$ cat src/rtl/prefetch_buffer_pkg.sv
// -----------------------------------------------------------------------------
// prefetch_buffer_pkg
// Shared configuration for the instruction prefetch buffer: default buffer
// depth, default first prefetch address, and the controller state type.
// No ports (package).
// -----------------------------------------------------------------------------
package prefetch_buffer_pkg;

  // Number of buffered instruction words (power of two, >= 2).
  localparam int prefetch_depth = 4;

  // First address prefetched after reset.
  localparam logic [31:0] start_base_addr = 32'h0000_0000;

  // IDLE  : single cycle after reset before prefetching starts
  // FETCH : normal operation, requests issued while there is room
  // DROP  : redirect happened while a read was in flight; wait for it and
  //         throw its data away
  typedef enum logic [1:0] {
    IDLE  = 2'd0,
    FETCH = 2'd1,
    DROP  = 2'd2
  } prefetch_state_t;

endpackage

$ cat src/rtl/prefetch_fifo.sv
// -----------------------------------------------------------------------------
// prefetch_fifo
// Word storage for the prefetch buffer: a circular array of depth entries
// with write and read pointers. The data array itself is never reset; the
// owner tracks occupancy and only looks at rd_data when an entry is valid.
//
// Ports
//   clk      in   clock, rising edge
//   rst_n    in   asynchronous active-low reset (pointers only)
//   flush    in   discard all entries (pointers back to 0)
//   wr_en    in   write wr_data at the tail
//   wr_data  in   word to store
//   rd_en    in   drop the head entry
//   rd_data  out  head entry (combinational from the read pointer)
// -----------------------------------------------------------------------------
module prefetch_fifo #(
  parameter int depth = 4,
  parameter int width = 32
) (
  input  logic             clk,
  input  logic             rst_n,
  input  logic             flush,
  input  logic             wr_en,
  input  logic [width-1:0] wr_data,
  input  logic             rd_en,
  output logic [width-1:0] rd_data
);

  localparam int aw = (depth > 1) ? $clog2(depth) : 1;

  logic [width-1:0] mem_reg [depth];
  logic [aw-1:0]    wr_ptr_reg;
  logic [aw-1:0]    rd_ptr_reg;

  always_ff @(posedge clk) begin
    if (wr_en) begin
      mem_reg[wr_ptr_reg] <= wr_data;
    end
  end

  // depth is a power of two, so the pointers wrap by natural overflow.
  always_ff @(posedge clk or negedge rst_n) begin
    if (!rst_n) begin
      wr_ptr_reg <= '0;
      rd_ptr_reg <= '0;
    end else if (flush) begin
      wr_ptr_reg <= '0;
      rd_ptr_reg <= '0;
    end else begin
      if (wr_en) wr_ptr_reg <= wr_ptr_reg + 1'b1;
      if (rd_en) rd_ptr_reg <= rd_ptr_reg + 1'b1;
    end
  end

  // Same-cycle read of the head: the core sees a stored word one cycle after
  // it was written.
  assign rd_data = mem_reg[rd_ptr_reg];

endmodule

$ cat src/rtl/prefetch_buffer.sv
// -----------------------------------------------------------------------------
// prefetch_buffer
// Sequential instruction prefetcher between a core fetch port and a BRAM
// read port. Keeps up to depth consecutive words ahead of the core, pops on
// a hit, and restarts from the requested address on a miss. At most one
// memory read is in flight; a redirect during an in-flight read waits in
// DROP for that read and discards it.
//
// Optional feature (macro PREFETCH_BYPASS_EN): with an empty buffer, a read
// returning the exact word the core is asking for is forwarded to the core
// in the same cycle instead of being stored.
//
// Parameters
//   depth       buffered words (power of two, >= 2)
//   start_addr  first prefetch address after reset
//
// Ports
//   clock        in   clock, rising edge
//   reset        in   asynchronous active-low reset
//   fetch_valid  in   core requests the word at fetch_addr
//   fetch_addr   in   requested byte address, bits [1:0] ignored
//   fetch_ready  out  fetch_rdata holds the word at fetch_addr this cycle
//   fetch_rdata  out  instruction word
//   mem_valid    out  read request to memory
//   mem_addr     out  word-aligned read address
//   mem_ready    in   memory accepted the request, mem_rdata valid
//   mem_rdata    in   read data
// -----------------------------------------------------------------------------
module prefetch_buffer
  import prefetch_buffer_pkg::*;
#(
  parameter int          depth      = prefetch_depth,
  parameter logic [31:0] start_addr = start_base_addr
) (
  input  logic        clock,
  input  logic        reset,
  input  logic        fetch_valid,
  input  logic [31:0] fetch_addr,
  output logic        fetch_ready,
  output logic [31:0] fetch_rdata,
  output logic        mem_valid,
  output logic [31:0] mem_addr,
  input  logic        mem_ready,
  input  logic [31:0] mem_rdata
);

  localparam int             cw         = $clog2(depth) + 1;
  localparam logic [cw-1:0]  depth_c    = cw'(depth);
  localparam logic [29:0]    start_word = start_addr[31:2];

  // Addresses are kept as 30-bit word addresses; incrementing by one word
  // therefore wraps modulo 2^32 in byte terms.
  prefetch_state_t state_reg, state_next;
  logic [cw-1:0]   count_reg, count_next;
  logic [29:0]     head_word_reg, head_word_next;
  logic [29:0]     fill_word_reg, fill_word_next;
  logic [29:0]     drop_word_reg, drop_word_next;

  logic [29:0] fetch_word;
  logic        unused_addr_bits;
  logic        addr_match;
  logic        miss;
  logic        hit;
  logic        bypass;
  logic        push;
  logic        flush;
  logic [31:0] head_data;

  assign fetch_word       = fetch_addr[31:2];
  assign unused_addr_bits = ^fetch_addr[1:0];

  // A miss is an address mismatch. Asking for the head address while the
  // buffer is still empty simply waits for the data already on its way.
  assign addr_match = (fetch_word == head_word_reg);
  assign miss       = fetch_valid && !addr_match;
  assign hit        = fetch_valid && addr_match && (count_reg != '0);

  // In FETCH, room in the buffer means a request is (or stays) outstanding;
  // count < depth is count + outstanding < depth with one request at most.
  // DROP keeps the abandoned request on the bus until memory completes it.
  assign mem_valid = ((state_reg == FETCH) && (count_reg < depth_c)) ||
                     (state_reg == DROP);
  assign mem_addr  = {(state_reg == DROP) ? drop_word_reg : fill_word_reg, 2'b00};

`ifdef PREFETCH_BYPASS_EN
  // Empty buffer in FETCH means head == fill == mem_addr.
  assign bypass = (state_reg == FETCH) && (count_reg == '0) && mem_ready &&
                  fetch_valid && (fetch_word == fill_word_reg);
`else
  assign bypass = 1'b0;
`endif

  // Returning data is discarded on a miss in the same cycle.
  assign push  = (state_reg == FETCH) && mem_valid && mem_ready && !miss && !bypass;
  assign flush = miss && (state_reg == FETCH);

  assign fetch_ready = hit || bypass;
  assign fetch_rdata = bypass ? mem_rdata : ((count_reg != '0) ? head_data : 32'h0);

  prefetch_fifo #(
    .depth (depth),
    .width (32)
  ) u_fifo (
    .clk     (clock),
    .rst_n   (reset),
    .flush   (flush),
    .wr_en   (push),
    .wr_data (mem_rdata),
    .rd_en   (hit),
    .rd_data (head_data)
  );

  always_comb begin
    state_next     = state_reg;
    count_next     = count_reg;
    head_word_next = head_word_reg;
    fill_word_next = fill_word_reg;
    drop_word_next = drop_word_reg;

    unique case (state_reg)
      IDLE: begin
        state_next = FETCH;
        if (miss) begin
          head_word_next = fetch_word;
          fill_word_next = fetch_word;
        end
      end

      FETCH: begin
        if (miss) begin
          count_next     = '0;
          head_word_next = fetch_word;
          fill_word_next = fetch_word;
          // Read still in flight: remember its address and wait it out.
          if (mem_valid && !mem_ready) begin
            state_next     = DROP;
            drop_word_next = fill_word_reg;
          end
        end else begin
          if (hit || bypass) head_word_next = head_word_reg + 30'd1;
          if (push || bypass) fill_word_next = fill_word_reg + 30'd1;
          case ({push, hit})
            2'b10:   count_next = count_reg + cw'(1);
            2'b01:   count_next = count_reg - cw'(1);
            default: count_next = count_reg;
          endcase
        end
      end

      DROP: begin
        // Buffer is empty here; a new miss just retargets the restart point.
        if (miss) begin
          head_word_next = fetch_word;
          fill_word_next = fetch_word;
        end
        if (mem_ready) state_next = FETCH;
      end

      default: state_next = IDLE;
    endcase
  end

  always_ff @(posedge clock or negedge reset) begin
    if (!reset) begin
      state_reg     <= IDLE;
      count_reg     <= '0;
      head_word_reg <= start_word;
      fill_word_reg <= start_word;
      drop_word_reg <= start_word;
    end else begin
      state_reg     <= state_next;
      count_reg     <= count_next;
      head_word_reg <= head_word_next;
      fill_word_reg <= fill_word_next;
      drop_word_reg <= drop_word_next;
    end
  end

endmodule

$ cat config.mk
export PLATFORM = ihp-sg13g2
export DESIGN_NAME = prefetch_buffer
export DESIGN_NICKNAME = d
export VERILOG_FILES = /design/src/rtl/prefetch_buffer_pkg.sv /design/src/rtl/prefetch_fifo.sv /design/src/rtl/prefetch_buffer.sv
export SDC_FILE = /design/constraint.sdc
export NUM_CORES = 1
export LEC_CHECK = 0
export BUFFER_PORTS_ARGS = -buffer_cell sg13g2_buf_2
export CORE_MARGIN = 22
export CORE_UTILIZATION = 25
export DETAILED_ROUTE_END_ITERATION = 7
export GPL_ROUTABILITY_DRIVEN = 0
export GPL_TIMING_DRIVEN = 0
export PLACE_DENSITY_LB_ADDON = 0.3
export SLEW_MARGIN = 20
export SYNTH_ARGS = -nofsm -noshare
export SYNTH_HDL_FRONTEND = slang
export SYNTH_SLANG_ARGS = --single-unit
$ cat constraint.sdc
create_clock -name clock -period 2.1 [get_ports clock]
set_clock_uncertainty 0.15 [all_clocks]
set_input_delay 0.105 -clock clock [delete_from_list [all_inputs] [get_ports clock]]
set_output_delay 0.105 -clock clock [all_outputs]
set_load 0.05 [all_outputs]
==> results of run 1 <==
[worst max-delay path by stage]
stage | from | to | slack, ps | cells past startpoint
finish | fetch_addr[25] | u_fifo.mem_reg[0][4] | 60 | 15
global route | head_word_reg[6] | head_word_reg[24] | -50 | 7
CTS | head_word_reg[0] | u_fifo.mem_reg[0][4] | -3 | 15
detailed placement | fetch_addr[10] | u_fifo.mem_reg[0][25] | -890 | 12
global placement | fetch_addr[10] | u_fifo.mem_reg[0][26] | -360 | 10
floorplan | head_word_reg[17] | u_fifo.mem_reg[0][10] | 260 | 9
[cell type report]
type / instances / area [sq um]
multi-input combinational: 727 / 9910
buffer: 96 / 954
timing repair buffer: 297 / 3550
clock inverter: 2 / 16.3
clock buffer: 41 / 1860
sequential: 227 / 11100
fill: 5639 / 58700
inverter: 42 / 229
tie: 130 / 943
[tightest hold or removal path: cells and delay by family]
kind / cells / cell delay [ps]
muxes: 1 / 110
AOI/OAI and AO/OA: 1 / 100
buffers and inverters: 1 / 90
[cells in the final DEF (no fill, tap or decap), drive strengths merged, types with 16 or more instances in the layout]
cell and instances:
nand2 51, o21ai 94, a21o 20, nor4 19, nor3 16, nor2 43
tiehi 128, xor2 31, nand4 20, mux2 198, inv 44, a22oi 38
mux4 32, and2 52, nand3 45, buf 372, dlygate4sd3 59, dfrbpq 227
[metrics by stage]
stage / total power, uW / worst slack [ps] / util, % / setup TNS, ps / cell area [sq um]
2_1_floorplan: 12000 / 262 / - / 0 / 22900
3_3_place_gp: 13300 / -356 / 27.6 / -36190 / 24100
3_5_place_dp: 13500 / -892 / 28.3 / -91690 / 24700
4_1_cts: 18000 / -2.87 / 32.1 / -2.87 / 28000
5_1_grt: 18800 / -48.0 / 32.7 / -88.7 / 28600
6_report: 18000 / 56.5 / 32.7 / 0 / 28600
[routing by layer]
| layer | vias up | global-route usage (%) |
|---|---|---|
| Metal2 | 4632 | 14.6 |
| Metal1 | 4977 | - |
| Metal5 | - | 0 |
| Metal3 | 293 | 10.6 |
| Metal4 | 8 | 0.186 |
[power breakdown]
| group | internal (uW) | switching [uW] |
|---|---|---|
| Clock | 2850 | 1430 |
| Sequential | 8240 | 658 |
| Combinational | 2240 | 2570 |
| Total | 13300 | 4660 |
[repair_timing]
item | in CTS | in global routing
resized for setup | 87 | 73
setup endpoints to repair | 238 | 198
cloned | 0 | 0
setup buffers | 10 | 18
hold buffers | 61 | 1
pin swaps | 7 | 18
endpoints found under the hold margin | 173 | 4
[logic make-up after synthesis]
family                 share of synthesized area (%)
AND/OR/NAND/NOR                                 12.3
multiplexers                                    21.9
flip-flops                                      50.6
AO/OA/AOI/OAI                                   8.17
buffers and inverters                           4.85
XOR/XNOR                                        2.18
other                                         0.0660
==> flow_metrics.env, run 1 <==
export IMPL_outcome="finished clean"
export IMPL_layout_min_cycle_time_ps=2040
export IMPL_route_detailed_drc=0
export IMPL_chipWidth_um=341
export IMPL_grtUsageTotal_pct=6.26
export IMPL_worstSetupPathType="in -> reg"
export IMPL_hpwlAfterDp_mm=42.8
export IMPL_largest_reg_flops=128
export IMPL_drt_pass1_iterations=5
export IMPL_io_buffers=129
export IMPL_worst_pin_slew_ps=364
export IMPL_synth_avg_cell_area_sq_um=20.0
export IMPL_worstPathCellList="dlygate4sd3_1, buf_4, xor2_1, nor4_2, nand4_1, buf_2, o21ai_1, buf_4, buf_16, nand2_2, nor3_2, buf_8, buf_16, buf_16, mux2_1"
export IMPL_drt_metal2_wl_mm=27.8
export IMPL_min_delay_start="fetch_addr[27]"
export IMPL_wl_mm=56.0
export IMPL_clock_latency_ps=270
export IMPL_dp_cells=1436
export IMPL_power_density_mw_per_mm2=629
export IMPL_maxCapViolCount=0
export IMPL_finalMaxSlewViolations=0
export IMPL_synth_cell_types=35
export IMPL_overflow=0
export IMPL_grt_pass1_vias=10600
export IMPL_yosys_most_used_dff="dfrbpq_1"
export IMPL_whs_endpoint="fill_word_reg[25]"
export IMPL_postRouteAntennaNets=0
export IMPL_worstPathRequired_ps=2090
export IMPL_wire_per_inst_um=35.9
export IMPL_p_leak_uw=3.86
export IMPL_clkTransAtPathRegs_ps=20
export IMPL_synthTopCellsByArea="dfrbpq_1 51%, mux2_1 16%, mux4_1 5.5%"
export IMPL_netlist_area_sq_mm=0.0220
export IMPL_worstHoldPathType="in -> reg"
export IMPL_timing_hold_ws_ps=46.5
export IMPL_core_area_sq_mm=0.0873
export IMPL_synth_top_cell_by_area="dfrbpq_1"
export IMPL_ys_top_cells_by_count="227 x dfrbpq_1, 198 x mux2_1, 94 x o21ai_1"
export IMPL_timing_fmax_ghz=0.489
export IMPL_n_antenna_cell=0
export IMPL_r2r_start="head_word_reg[11]"
export IMPL_cpMaxStageDelayCell="dlygate4sd3_1"
export IMPL_wl_metal4_mm=1.98
export IMPL_max_stage_delay_ps=370
export IMPL_cts_max_level=3
export IMPL_dieHeight_um=341
export IMPL_period_share_pct=97.3
export IMPL_rsz0062_at_grt="true"
export IMPL_relSlewSlack_pct=85.5
export IMPL_start_util_pct=25.2
export IMPL_layoutNonFillerInstCount=1562
export IMPL_syn_inst=1098
export IMPL_cp_data_arrival_time_ps=2030
export IMPL_clk_path_buf_depth=3
export IMPL_critPathLaunchType="input pin"
export IMPL_vias=9910
export IMPL_first_iter_violations=558
export IMPL_worstSetupEndpointType="register"
export IMPL_cp_num_buf_inv=8
export IMPL_reg2reg_slack_ps=110
export IMPL_critPathMaxFanout=8
export IMPL_tap_cells=0
export IMPL_setup_viol=0
export IMPL_yosysMostFrequentCell="dfrbpq_1"
export IMPL_ir_drop_mv=6.24
export IMPL_hold_viol=0
export IMPL_antenna_found_initial=0
export IMPL_grt_max_degree=9
export IMPL_die_area_sq_mm=0.116
export IMPL_reg2reg_to="u_fifo.mem_reg[0][4]"
export IMPL_nets=1627
export IMPL_synth_top_area_share_pct=50.6
export IMPL_cts_tree="built"
export IMPL_grt_first_pass_wirelength_mm=82.3
export IMPL_tritoncts_num_buffers=38
export IMPL_cts_root_buf="buf_16"
export IMPL_cpLargestDelayFamily="buffers and inverters"
export IMPL_crit_top_cell="buf_16"
export IMPL_cts_sinks=227
export IMPL_drive_gt1_share_pct=18.4
export IMPL_yosysSeqAreaShare_pct=50.6
export IMPL_ff2ff_path_depth=13
export IMPL_viasPerCell=6.34
export IMPL_routed_wl_metal3_mm=26.1
export IMPL_ys_ff_latch=227
export IMPL_area_growth_pct=30.0
export IMPL_top_layer="Metal5"
export IMPL_fanout_violations=0
export IMPL_synth_warning_count=1
export IMPL_rows=78
export IMPL_ioPinCount=134
export IMPL_min_path_cells=3
Power figures use the tool's default switching activity.
==> run 2, diff against run 1 <==
--- a/config.mk
+++ b/config.mk
@@ -6,6 +6,8 @@
 export NUM_CORES = 1
 export LEC_CHECK = 0
 export BUFFER_PORTS_ARGS = -buffer_cell sg13g2_buf_2
+export CELL_PAD_IN_SITES_DETAIL_PLACEMENT = 0
+export CELL_PAD_IN_SITES_GLOBAL_PLACEMENT = 1
 export CORE_MARGIN = 22
 export CORE_UTILIZATION = 25
 export DETAILED_ROUTE_END_ITERATION = 7
==> run 2 against run 1 <==
Net effect: critical path type is now reg -> reg; via count down 1.7%; design area is 0.13% higher; flip-flop and latch count unchanged; clock power grew 0.9%; sequential share of layout area hardly changed; global-route usage grew 0.18 points; largest cell class unchanged.
==> flow_metrics.env, run 2 (synthesis results as in run 1) <==
export IMPL_outcome="finished clean"
export IMPL_wl_metal4_mm=1.43
export IMPL_start_util_pct=25.2
export IMPL_cts_tree="built"
export IMPL_drt_metal2_wl_mm=29.2
export IMPL_ff2ff_path_depth=14
export IMPL_largest_reg_flops=128
export IMPL_routed_wl_metal3_mm=27.2
export IMPL_clk_path_buf_depth=3
export IMPL_clkTransAtPathRegs_ps=30
export IMPL_hpwlAfterDp_mm=43.6
export IMPL_cts_max_level=3
export IMPL_worstPathCellList="xor2_1, nor4_2, buf_1, nand4_1, buf_2, o21ai_1, buf_4, buf_16, nand2_2, nor3_2, buf_8, buf_8, buf_16, mux2_1"
export IMPL_regArea_sq_mm=0.0111
export IMPL_place_ws_ps=-890
export IMPL_io_buffers=129
export IMPL_dieHeight_um=341
export IMPL_power_density_mw_per_mm2=631
export IMPL_finalMaxSlewViolations=0
export IMPL_core_area_sq_mm=0.0873
export IMPL_viasPerCell=6.23
export IMPL_drive_gt1_share_pct=19.5
export IMPL_grtUsageTotal_pct=6.44
export IMPL_cts_root_buf="buf_16"
export IMPL_drt_pass1_iterations=4
export IMPL_layout_common_cells="221 x dfrbpq_1, 198 x mux2_1, 175 x buf_2"
export IMPL_wl_mm=57.9
export IMPL_fillers=5604
export IMPL_critPathLaunchType="register"
export IMPL_ioPinCount=134
export IMPL_cp_data_arrival_time_ps=2050
export IMPL_worstSetupPathType="reg -> reg"
export IMPL_critPathMaxFanout=8
export IMPL_cts_sinks=227
export IMPL_cpMaxStageDelayCell="nor4_2"
export IMPL_antenna_found_initial=0
export IMPL_wire_per_inst_um=37.0
export IMPL_dpl_cell_area_sq_mm=0.0247
export IMPL_rsz0062_at_grt="true"
export IMPL_setup_viol=0
export IMPL_rows=78
export IMPL_worstPathRequired_ps=2090
export IMPL_nets=1628
export IMPL_timing_fmax_ghz=0.486
export IMPL_max_stage_delay_ps=220
export IMPL_area_growth_pct=30.1
export IMPL_grt_pass1_vias=10500
export IMPL_clock_latency_ps=270
export IMPL_min_path_cells=3
export IMPL_multiInputGateArea_sq_mm=0.00993
export IMPL_p_leak_uw=3.87
export IMPL_relSlewSlack_pct=83.2
export IMPL_n_antenna_cell=0
export IMPL_final_area_sq_mm=0.0286
export IMPL_ir_drop_mv=14.0
export IMPL_route_detailed_drc=0
export IMPL_overflow=0
export IMPL_maxCapViolCount=0
export IMPL_grt_first_pass_wirelength_mm=83.7
export IMPL_tap_cells=0
export IMPL_worstHoldPathType="in -> reg"
export IMPL_worst_pin_slew_ps=420
export IMPL_final_common_cell="dfrbpq_1"
export IMPL_layout_min_cycle_time_ps=2060
export IMPL_chipWidth_um=341
export IMPL_first_iter_violations=485
export IMPL_vias=9741
export IMPL_die_area_sq_mm=0.116
export IMPL_worstSetupEndpointType="register"
export IMPL_fin_ws_ps=42.2
export IMPL_fanout_violations=0
export IMPL_grt_max_degree=9
export IMPL_period_share_pct=98.0
export IMPL_hold_viol=0
export IMPL_tritoncts_num_buffers=38
export IMPL_postRouteAntennaNets=0
==> run 2: changes by cell type in the layout (fill, tap and decap cells not counted), sizes merged <==
| cell | change |
|---|---|
| buf | +3 |
| dlygate4sd2 | -3 |
| dlygate4sd3 | +2 |
| inv | -1 |
==> run 2: path summary, 6_finish.rpt <==
path                                   start                     to  slack, ps
max in group asynchronous              reset      drop_word_reg[17]        750
max reg2reg                head_word_reg[19]  u_fifo.mem_reg[0][19]         40
min                           fetch_addr[29]      fill_word_reg[27]         50
min in group asynchronous              reset       head_word_reg[8]        250
min reg2reg                drop_word_reg[24]      drop_word_reg[24]        160
max                        head_word_reg[19]  u_fifo.mem_reg[0][19]         40
==> run 2: per-layer routing <==
layer / global-route usage [%] / part of all wire [%]
Metal3: 11.0 / 47
Metal2: 15.0 / 50
Metal4: 0.0986 / 2.5
Metal5: 0 / 0
==> run 2: critical path, delay by kind of cell, from the launching register on <==
kind            cells  cell delay, ps
xor+xnor            1             130
mux                 1             160
flops               1             190
simple gates        4             490
buf+inv             7             710
compound gates      1             110
==> run 2: stage by stage <==
| step | hold WS, ps | utilization [%] | setup TNS, ps | total power (uW) | cells |
|---|---|---|---|---|---|
| 2_1_floorplan | 36.6 | - | 0 | 12000 | 1226 |
| 3_3_place_gp | 136 | 27.6 | -35010 | 13300 | 1355 |
| 3_5_place_dp | 152 | 28.3 | -92940 | 13500 | 1437 |
| 4_1_cts | 9.62 | 32.2 | 0 | 18100 | 1553 |
| 5_1_grt | 11.9 | 32.8 | -959 | 18800 | 1563 |
| 6_report | 46.6 | 32.8 | 0 | 18100 | 1563 |
==> run 2: where the power goes <==
group	internal, uW	switching [uW]
Combinational	2250	2590
Sequential	8240	654
Clock	2880	1430
==> run 2: area by class of cell <==
| type | count | area share, % |
|---|---|---|
| clock inverter | 1 | 0.0254 |
| multi-input combinational | 727 | 34.7 |
| clock buffer | 42 | 6.58 |
| tie | 130 | 3.30 |
| inverter | 42 | 0.799 |
| timing repair buffer | 297 | 12.4 |
| buffer | 97 | 3.30 |
| sequential | 227 | 38.9 |
==> run 2: timing repair <==
item,CTS,global route
pin swaps,9,29
setup buffers,13,12
hold buffers,61,0
gates cloned,0,0
endpoints found under the setup margin,230,206
gates resized for setup,96,70
endpoints found under the hold margin,173,0
==> run 3, diff against run 2 <==
--- a/config.mk
+++ b/config.mk
@@ -5,14 +5,15 @@
 export SDC_FILE = /design/constraint.sdc
 export NUM_CORES = 1
 export LEC_CHECK = 0
-export BUFFER_PORTS_ARGS = -buffer_cell sg13g2_buf_2
 export CELL_PAD_IN_SITES_DETAIL_PLACEMENT = 0
 export CELL_PAD_IN_SITES_GLOBAL_PLACEMENT = 1
 export CORE_MARGIN = 22
 export CORE_UTILIZATION = 25
 export DETAILED_ROUTE_END_ITERATION = 7
+export DONT_BUFFER_PORTS = 1
 export GPL_ROUTABILITY_DRIVEN = 0
 export GPL_TIMING_DRIVEN = 0
+export MAX_ROUTING_LAYER = Metal4
 export PLACE_DENSITY_LB_ADDON = 0.3
 export SLEW_MARGIN = 20
 export SYNTH_ARGS = -nofsm -noshare
==> run 3 against run 2 <==
Net effect: the flow now finishes with violations (max-fanout violations); register-to-register slack worse by 40 ps; global-route usage up 2.6 points; clock-buffer cell count down 1; via count down 2.5%; sequential share of layout area up 1.8 points; first-iteration DRC count down 12%; design area down 4.4%; sequential power about the same; non-clock buffer count down 135; critical path type unchanged; largest cell class unchanged; largest power group unchanged.
==> flow_metrics.env, run 3 (synthesis results as in run 1) <==
export IMPL_layoutNonFillerInstCount=1431
export IMPL_clkTransAtPathRegs_ps=30
export IMPL_hpwlAfterDp_mm=42.9
export IMPL_nets=1493
export IMPL_viasPerCell=6.64
export IMPL_wl_mm=58.6
export IMPL_layout_common_cells="215 x dfrbpq_1, 198 x mux2_1, 128 x tiehi"
export IMPL_core_area_sq_mm=0.0873
export IMPL_worstPathRequired_ps=2100
export IMPL_maxCapViolCount=0
export IMPL_relSlewSlack_pct=73.0
export IMPL_fin_ws_ps=5.18
export IMPL_r2r_start="head_word_reg[10]"
export IMPL_tap_cells=0
export IMPL_ioPinCount=134
export IMPL_p_leak_uw=3.93
export IMPL_grt_first_pass_wirelength_mm=83.9
export IMPL_overflow=0
export IMPL_period_share_pct=99.8
export IMPL_violations="max-fanout violations"
export IMPL_timing_fmax_ghz=0.477
export IMPL_drt_pass1_iterations=4
export IMPL_critPathMaxFanout=4
export IMPL_finalMaxSlewViolations=0
export IMPL_die_area_sq_mm=0.116
export IMPL_dieHeight_um=341
export IMPL_worstHoldPathType="in -> reg"
export IMPL_first_iter_violations=425
export IMPL_outcome="complete, but fails checks"
export IMPL_grt_pass1_vias=10100
export IMPL_cts_tree="built"
export IMPL_route_detailed_drc=0
export IMPL_grt_max_degree=100
export IMPL_cts_sinks=227
export IMPL_cpMaxStageDelayCell="nor3_2"
export IMPL_layout_min_cycle_time_ps=2090
export IMPL_rsz0062_at_grt="true"
export IMPL_tritoncts_num_buffers=38
export IMPL_clock_latency_ps=270
export IMPL_dpl_cell_area_sq_mm=0.0234
export IMPL_worstSetupEndpointType="register"
export IMPL_fillers=5648
export IMPL_p_sw_share_pct=26.2
export IMPL_crit_top_cell="mux2_1"
export IMPL_hold_viol=0
export IMPL_final_area_sq_mm=0.0274
export IMPL_sequentialPowerShare_pct=50.3
export IMPL_fanout_violations=1
export IMPL_setup_viol=0
export IMPL_rows=78
export IMPL_startpoint="head_word_reg[10]"
export IMPL_drive_gt1_share_pct=12.9
export IMPL_antenna_found_initial=2
export IMPL_power_density_mw_per_mm2=648
export IMPL_critPathLaunchType="register"
export IMPL_area_growth_pct=24.4
export IMPL_p_clk_share_pct=24.3
export IMPL_worstPathCellList="xor2_1, nor4_2, nand4_1, buf_2, buf_4, nor3_2, mux2_1, a221oi_1, mux2_1"
export IMPL_worstSetupPathType="reg -> reg"
export IMPL_chipWidth_um=341
export IMPL_cts_max_level=3
export IMPL_share_comb_of_total_power_pct=25.4
export IMPL_io_buffers=0
export IMPL_final_common_cell="dfrbpq_1"
export IMPL_wire_per_inst_um=40.9
export IMPL_max_stage_delay_ps=470
export IMPL_timing_hold_ws_ps=79.8
export IMPL_clk_path_buf_depth=3
export IMPL_cp_data_arrival_time_ps=2100
export IMPL_cts_root_buf="buf_16"
export IMPL_vias=9502
export IMPL_place_ws_ps=-903
export IMPL_multiInputGateArea_sq_mm=0.00994
export IMPL_min_delay_start="fetch_valid"
export IMPL_regArea_sq_mm=0.0111
export IMPL_largest_reg_flops=128
export IMPL_final_util_pct=31.3
export IMPL_worst_pin_slew_ps=676
export IMPL_switchingPower_uw=4640
export IMPL_start_util_pct=25.2
export IMPL_p_int_uw=13100
export IMPL_ir_drop_mv=5.65
export IMPL_grtUsageTotal_pct=9.03
export IMPL_dp_cells=1291
export IMPL_postRouteAntennaNets=0
-- run 3: cell types whose count changed in the layout (fill, tap and decap cells not counted) --
cell | before | now
buf_1 | 104 | 93
antennanp | 0 | 3
nor4_2 | 11 | 12
dfrbpq_1 | 221 | 215
buf_16 | 45 | 44
dlygate4sd3_1 | 61 | 65
inv_4 | 0 | 1
buf_4 | 22 | 29
buf_2 | 175 | 49
nor4_1 | 8 | 7
buf_8 | 29 | 20
dfrbpq_2 | 6 | 12
-- run 3: final cells by class --
type	instances	share of cell area, %
Multi-Input combinational cell	727	36.3
Clock inverter	2	0.0597
Antenna cell	3	0.0597
Tie cell	130	3.45
Timing Repair Buffer	163	8.42
Inverter	42	0.842
Clock buffer	41	6.80
Buffer	96	3.31
Sequential cell	227	40.7
-- run 3: per-layer routing --
layer / wire [um] / part of all wire [%] / track usage, %
Metal2: 29800 / 51 / 15.4
Metal4: 1330 / 2.3 / 0.146
Metal3: 27500 / 47 / 11.0
Metal5: 0 / 0 / -
-- run 3: per-stage QoR --
step	TNS, ps	power (uW)
2_1_floorplan	0	12000
3_3_place_gp	-34960	12900
3_5_place_dp	-99670	13100
4_1_cts	0	17700
5_1_grt	-1960	18500
6_report	0	17700
-- run 3: path summary, 6_finish.rpt --
| path | cells after the start | to | slack [ps] |
|---|---|---|---|
| worst max-delay path | 9 | count_reg[2] | 5 |
| worst min-delay path | 4 | u_fifo.rd_ptr_reg[0] | 80 |
| worst max register to register | 9 | count_reg[2] | 5 |
| worst min register to register | 1 | u_fifo.mem_reg[1][18] | 160 |
| max in group asynchronous | 2 | drop_word_reg[27] | 1270 |
| min in group asynchronous | 2 | head_word_reg[15] | 440 |
-- run 3: what timing repair did --
item                                    in CTS  in global routing
endpoints found under the setup margin     261                185
hold buffers                                64                  2
resized for setup                           91                 68
cloned                                       0                  0
pin swaps                                   11                 25
setup buffers                               15                 19
hold endpoints to repair                   291                 99
-- run 3: critical path, delay by kind of cell (launching register included) --
family,cells,cell delay [ps]
and+or+nand+nor,3,810
muxes,2,390
buffers and inverters,2,200
DFF,1,190
xor gates and xnor gates,1,140
AOI/OAI and AO/OA,1,90
-- run 3: power groups by stage --
stage / combinational, uW / clock [uW] / sequential, uW
floorplan: 3250 / 0 / 8720
global placement: 4000 / 0 / 8920
detailed placement: 4150 / 0 / 8950
CTS: 4390 / 4370 / 8900
global route: 4880 / 4540 / 9070
finish: 4500 / 4300 / 8920
